<file path="src/rtl/load_store_unit.sv">
// Load/store unit between a CPU request port and a single-ported word memory.
// Handles byte/half/word accesses, sign/zero extension and read-modify-write sub-word stores.
module load_store_unit #(
  parameter int unsigned AW = 8
) (
  input  logic          clk,
  input  logic          rst,
  input  logic          req_valid,
  output logic          req_ready,
  input  logic          req_we,
  input  logic [1:0]    req_size,
  input  logic          req_signed,
  input  logic [AW+1:0] req_addr,
  input  logic [31:0]   req_wdata,
  output logic          resp_valid,
  output logic [31:0]   resp_rdata,
  output logic          resp_err,
  output logic          mem_we,
  output logic [AW-1:0] mem_a,
  output logic [31:0]   mem_wd,
  input  logic [31:0]   mem_rd
);

  typedef enum logic [2:0] {StIdle, StRd, StWr, StResp, StErr} state_e;

  state_e        state_q;
  logic          we_q;
  logic          sgn_q;
  logic [1:0]    size_q;
  logic [AW+1:0] addr_q;
  logic [31:0]   wdata_q;
  logic [31:0]   rbuf_q;

  logic          misaligned;
  logic [4:0]    lane_shift;
  logic [31:0]   lane;
  logic [31:0]   lane_mask;
  logic [31:0]   ins_data;
  logic [31:0]   load_val;
  logic [31:0]   store_val;

  always_comb begin
    misaligned = (req_size == 2'b11) ||
                 (req_size == 2'b01 && req_addr[0]) ||
                 (req_size == 2'b10 && req_addr[1:0] != 2'b00);
  end

  always_ff @(posedge clk) begin
    if (rst) begin
      state_q <= StIdle;
      we_q    <= 1'b0;
      sgn_q   <= 1'b0;
      size_q  <= 2'b00;
      addr_q  <= '0;
      wdata_q <= '0;
      rbuf_q  <= '0;
    end else begin
      case (state_q)
        StIdle: begin
          if (req_valid) begin
            we_q    <= req_we;
            sgn_q   <= req_signed;
            size_q  <= req_size;
            addr_q  <= req_addr;
            wdata_q <= req_wdata;
            if (misaligned) begin
              state_q <= StErr;
            end else if (req_we && req_size == 2'b10) begin
              state_q <= StWr;
            end else begin
              state_q <= StRd;
            end
          end
        end
        StRd: begin
          rbuf_q  <= mem_rd;
          state_q <= we_q ? StWr : StResp;
        end
        StWr:           state_q <= StResp;
        StResp, StErr:  state_q <= StIdle;
        default:        state_q <= StIdle;
      endcase
    end
  end

  // Aligned half accesses have addr[0]=0, so one shift serves both byte and half lanes.
  always_comb begin
    lane_shift = {addr_q[1:0], 3'b000};
    lane       = rbuf_q >> lane_shift;
    load_val   = rbuf_q;
    lane_mask  = '1;
    ins_data   = wdata_q;
    case (size_q)
      2'b00: begin
        load_val  = {{24{sgn_q & lane[7]}}, lane[7:0]};
        lane_mask = 32'h0000_00ff << lane_shift;
        ins_data  = {24'b0, wdata_q[7:0]} << lane_shift;
      end
      2'b01: begin
        load_val  = {{16{sgn_q & lane[15]}}, lane[15:0]};
        lane_mask = 32'h0000_ffff << lane_shift;
        ins_data  = {16'b0, wdata_q[15:0]} << lane_shift;
      end
      default: ;
    endcase
    store_val = (rbuf_q & ~lane_mask) | (ins_data & lane_mask);
  end

  assign req_ready  = (state_q == StIdle);
  assign mem_we     = (state_q == StWr) && !rst;
  assign mem_a      = addr_q[AW+1:2];
  assign mem_wd     = (state_q == StWr) ? store_val : 32'h0;
  assign resp_valid = (state_q == StResp) || (state_q == StErr);
  assign resp_err   = (state_q == StErr);
  assign resp_rdata = (state_q == StResp && !we_q) ? load_val : 32'h0;

endmodule

</file>
<file path="config.mk">
export PLATFORM = asap7
export DESIGN_NAME = load_store_unit
export DESIGN_NICKNAME = d
export VERILOG_FILES = /design/src/rtl/load_store_unit.sv
export SDC_FILE = /design/constraint.sdc
export NUM_CORES = 1
export LEC_CHECK = 0
export BUFFER_PORTS_ARGS = -buffer_cell BUFx2_ASAP7_75t_R
export CAP_MARGIN = 20
export CELL_PAD_IN_SITES_DETAIL_PLACEMENT = 1
export CELL_PAD_IN_SITES_GLOBAL_PLACEMENT = 1
export CORE_ASPECT_RATIO = 1.4
export CORE_MARGIN = 1
export CORE_UTILIZATION = 43
export CORNER = BC
export CTS_CLUSTER_DIAMETER = 15
export DETAILED_ROUTE_END_ITERATION = 7
export PLACE_DENSITY = 0.82
export SETUP_SLACK_MARGIN = 2.0
export SYNTH_ARGS = -nofsm -noshare
export SYNTH_HDL_FRONTEND = slang
export SYNTH_SLANG_ARGS = --single-unit
export TNS_END_PERCENT = 10
</file>
<file path="constraint.sdc">
# times in ps, capacitances in fF
create_clock -name clk -period 240 [get_ports clk]
set_input_delay 24 -clock clk [delete_from_list [all_inputs] [get_ports clk]]
set_output_delay 24 -clock clk [all_outputs]
set_load 1 [all_outputs]
</file>
==> summary.md <==
| Metric | Value |
|---|---|
| Vias in the first global route | 7,081 |
| CP max FO | 24 |
| Detailed Route Iter0 Violations | 161 |
| Clock Sinks | 81 |
| Die area | 249 um^2 |
| CP max stage cell | DFFHQNx2 |
| Maximum VDD drop | 3960 uV |
| CTS buffer count | 9 |
| GRT Total Usage | 12.3% |
| Core area | 184 um^2 |
| Detail Route Antenna Nets | 0 |
| Setup WS post-layout | -20.4 ps |
| Chip height | 18.3 um |
| Aggregate global routing overflow | 0 |
| Routed WL | 2550 um |
| Critical Path Stages | 7 |
| Ant. Diodes | 0 |
| Critical path type | flop to output pin |
| Share of cells above drive strength 1 | 60.6% |
| Synthesis Warnings | 1 |
| Largest delay share family, worst path | compound AO/OA/AOI/OAI gates |
| Hold Vio Cnt, Final | 0 |
| Avg Inst Size Synth | 0.126 um^2 |
| Synth top area share | 29.1% |
| Worst reg-to-reg path cell count | 5 |
| Vias | 7,112 |
| CP Capture Type | output pin |
| DP HPWL | 1850 um |
| Area after DPL | 92.6 um^2 |
| Worst flop-to-flop path startpoint | state_q[0] |
| First-pass GRT wire length | 3820 um |
| IO buf count | 156 |
| Fin cells | 956 |
| Reg2Reg Setup Slack | 39 ps |
| Site row count | 59 |
| Cell area after layout | 102 um^2 |
| R2R Path End | we_q |
| Final hold slack | 4.81 ps |
| Slew headroom | 75.6% |
| Placed Instances | 869 |
| Netlist Area Pre-Place | 81.3 um^2 |
| Area contributors post-synth | DFFHQNx1 (29%), OA211x2 (15%), OA31x2 (8.3%) |
| Failing checks | negative setup slack |
| CP cell instances | BUFx6f, BUFx3, OA211x2, OA211x2, BUFx12f, OA31x2, BUFx2 |
| Hold Crit Class | primary input to flop |
| Pins Over Slew Limit | 0 |
| H-tree depth | 3 |
| Fmax | 3.84 GHz |
| IO Count | 157 |
| Critical Path Most Common Cell | OA211x2 |
| Initial Util | 44.2% |
| Clock Path Buffers | 2 |
| Synth area leader | DFFHQNx1 |
| Hold Path Sink | sgn_q |
| Leak Pwr | 68.0 nW |
| Crit path largest cell delay | 49 ps |
| Clock Skews | 2.79 ps |
| Root Driver | BUFx4 |
| Setup_tns | -819 ps |
| Tmin final | 260 ps |
| DR vias/cell | 7.44 |
| Hold Path Cell Cnt | 3 |
| CTS tree | built |
| Final nets | 915 |
| WP data arrival | 236 ps |
| Period utilization | 108% |
| Pwr dens | 16,100 nW/um^2 |
| Worst hold start | req_signed |
| Syn nets | 725 |
| Residual DRC | 0 |
| Required @ worst endpoint | 216 ps |
| Clock latency on the worst-skew pair | 48 ps |
| #FFs+latches synth | 81 |
| Startpoint types | flop |
| Initial DRT Pass Iterations | 6 |
| CP bufs+invs | 4 |
| Synth unique cells | 33 |
| Routability cong. | 0.573 |
| Total power | 1.64 mW |
| Status | finished with violations |
| Die W | 13.6 um |
| Worst slew pin tran | 78.2 ps |
| Pin count of the biggest net entering global routing | 33 |
| P&R area growth vs syn | 25.2% |
| Synthesized instance count | 644 |
| Register area share after synthesis | 29.1% |
| Clk pin slew, worst setup/hold paths | 19 ps |
| Fillers | 1,359 |
| Max-Cap Viols | 0 |
| Wire per inst | 2.67 um |
| RSZ-0062 raised after global routing | true |
| Setup violations, final | 63 |
## cells by family (layout without fill, tap and decap cells)
family	after synthesis	in the layout	synth area share (%)
compound gates	253	253	39.8
flops	81	81	29.1
simple gates	185	185	20.6
buf+inv	125	319	10.5
## what timing repair did
| item | 4_1_cts | 5_1_grt |
|---|---|---|
| hold endpoints to repair | 52 | 0 |
| setup endpoints to repair | 64 | 63 |
| resized for setup | 47 | 11 |
| gates cloned | 3 | 0 |
| pin swaps | 12 | 4 |
| setup buffers | 16 | 1 |
| hold buffers | 52 | 0 |
## worst max-delay path by stage
| stage | startpoint | end | slack, ps |
|---|---|---|---|
| after CTS | addr_q[1] | resp_rdata[28] | -17 |
| final | addr_q[1] | resp_rdata[18] | -20 |
| after global placement | addr_q[1] | mem_wd[22] | 18 |
| after floorplan | size_q[0] | resp_rdata[21] | 47 |
| after detailed placement | addr_q[1] | mem_wd[23] | 12 |
| after global routing | addr_q[1] | resp_rdata[18] | -26 |
## cell usage after synthesis (all sizes together)
cell and n:
OA211 106, DFFHQN 81, BUF 78, NAND2 68, INV 47, OR2 39
AO21 33, OA31 31, OA21 27, NOR2 21, AOI21 16, OAI22 14
OR4 14, AND3 12, OR3 12, AND2 10, OA22 8, OAI21 7
AND4 6, AOI211 5, AO32 4, AND5 1, AO221 1, AO31 1
NOR3 1, OR5 1
## tightest hold or removal path: stages
cell	delay, ps
BUFx2	10
BUFx2	12
OA211x2	21
## per-stage QoR
step,setup slack [ps],utilization [%]
6_report,-20.4,55.3
5_1_grt,-26.0,55.3
4_1_cts,-17.0,55.1
3_5_place_dp,11.9,50.3
3_3_place_gp,17.6,50.3
2_1_floorplan,47.2,-
## final cells by class
class | instances | area, um^2 | share of cell area [%]
flip-flops and latches | 81 | 23.7 | 23.3
well taps | 118 | 3.44 | 3.38
repair buffers | 257 | 21.2 | 20.8
clock inverters | 1 | 0.0729 | 0.0716
multi-input cells | 438 | 49.5 | 48.6
inverters | 47 | 2.20 | 2.16
clock buffers | 14 | 1.81 | 1.78
## registers in the layout (all words and copies together) (netlist names)
name / count
addr_q: 10
wdata_q: 32
rbuf_q: 32
we_q: 1
state_q: 3
size_q: 2
sgn_q: 1
## where the power goes
| group | leakage (nW) | internal, mW | total (mW) | switching, mW |
|---|---|---|---|---|
| sequential | 13.3 | 0.602 | 0.684 | 0.0823 |
| clock | 1.55 | 0.191 | 0.370 | 0.179 |
| combinational | 53.1 | 0.294 | 0.589 | 0.295 |
| total | 68.0 | 1.09 | 1.64 | 0.557 |
## layer usage
layer,part of all wire (%),global-route usage (%),vias up,wire [um]
M3,55,28.1,458,1390
M2,32,23.4,3854,810
M4,8.6,3.22,112,218
M7,0,0,-,0
M6,0,0,0,0
M1,-,-,2688,-
M5,5.1,4.76,0,129
## cells in the final DEF (no fill, tap or decap), types with 2 or more instances in the layout
cell type,n
AND2x2,7
OA21x2,27
DFFHQNx1,77
BUFx2,200
BUFx4,9
OA211x2,106
AO32x1,4
OA22x2,8
OR4x1,13
OAI22x1,14
BUFx12f,3
BUFx6f,17
AOI21x1,16
INVx1,43
NAND2x2,2
NAND2x1,66
NOR2x1,21
AND2x4,3
AO21x1,32
BUFx3,39
OA31x2,31
INVx3,3
AOI211x1,5
DFFHQNx2,4
AND3x1,10
OAI21x1,7
AND4x1,6
OR2x2,39
OR3x1,12
Power figures use the tool's default switching activity.
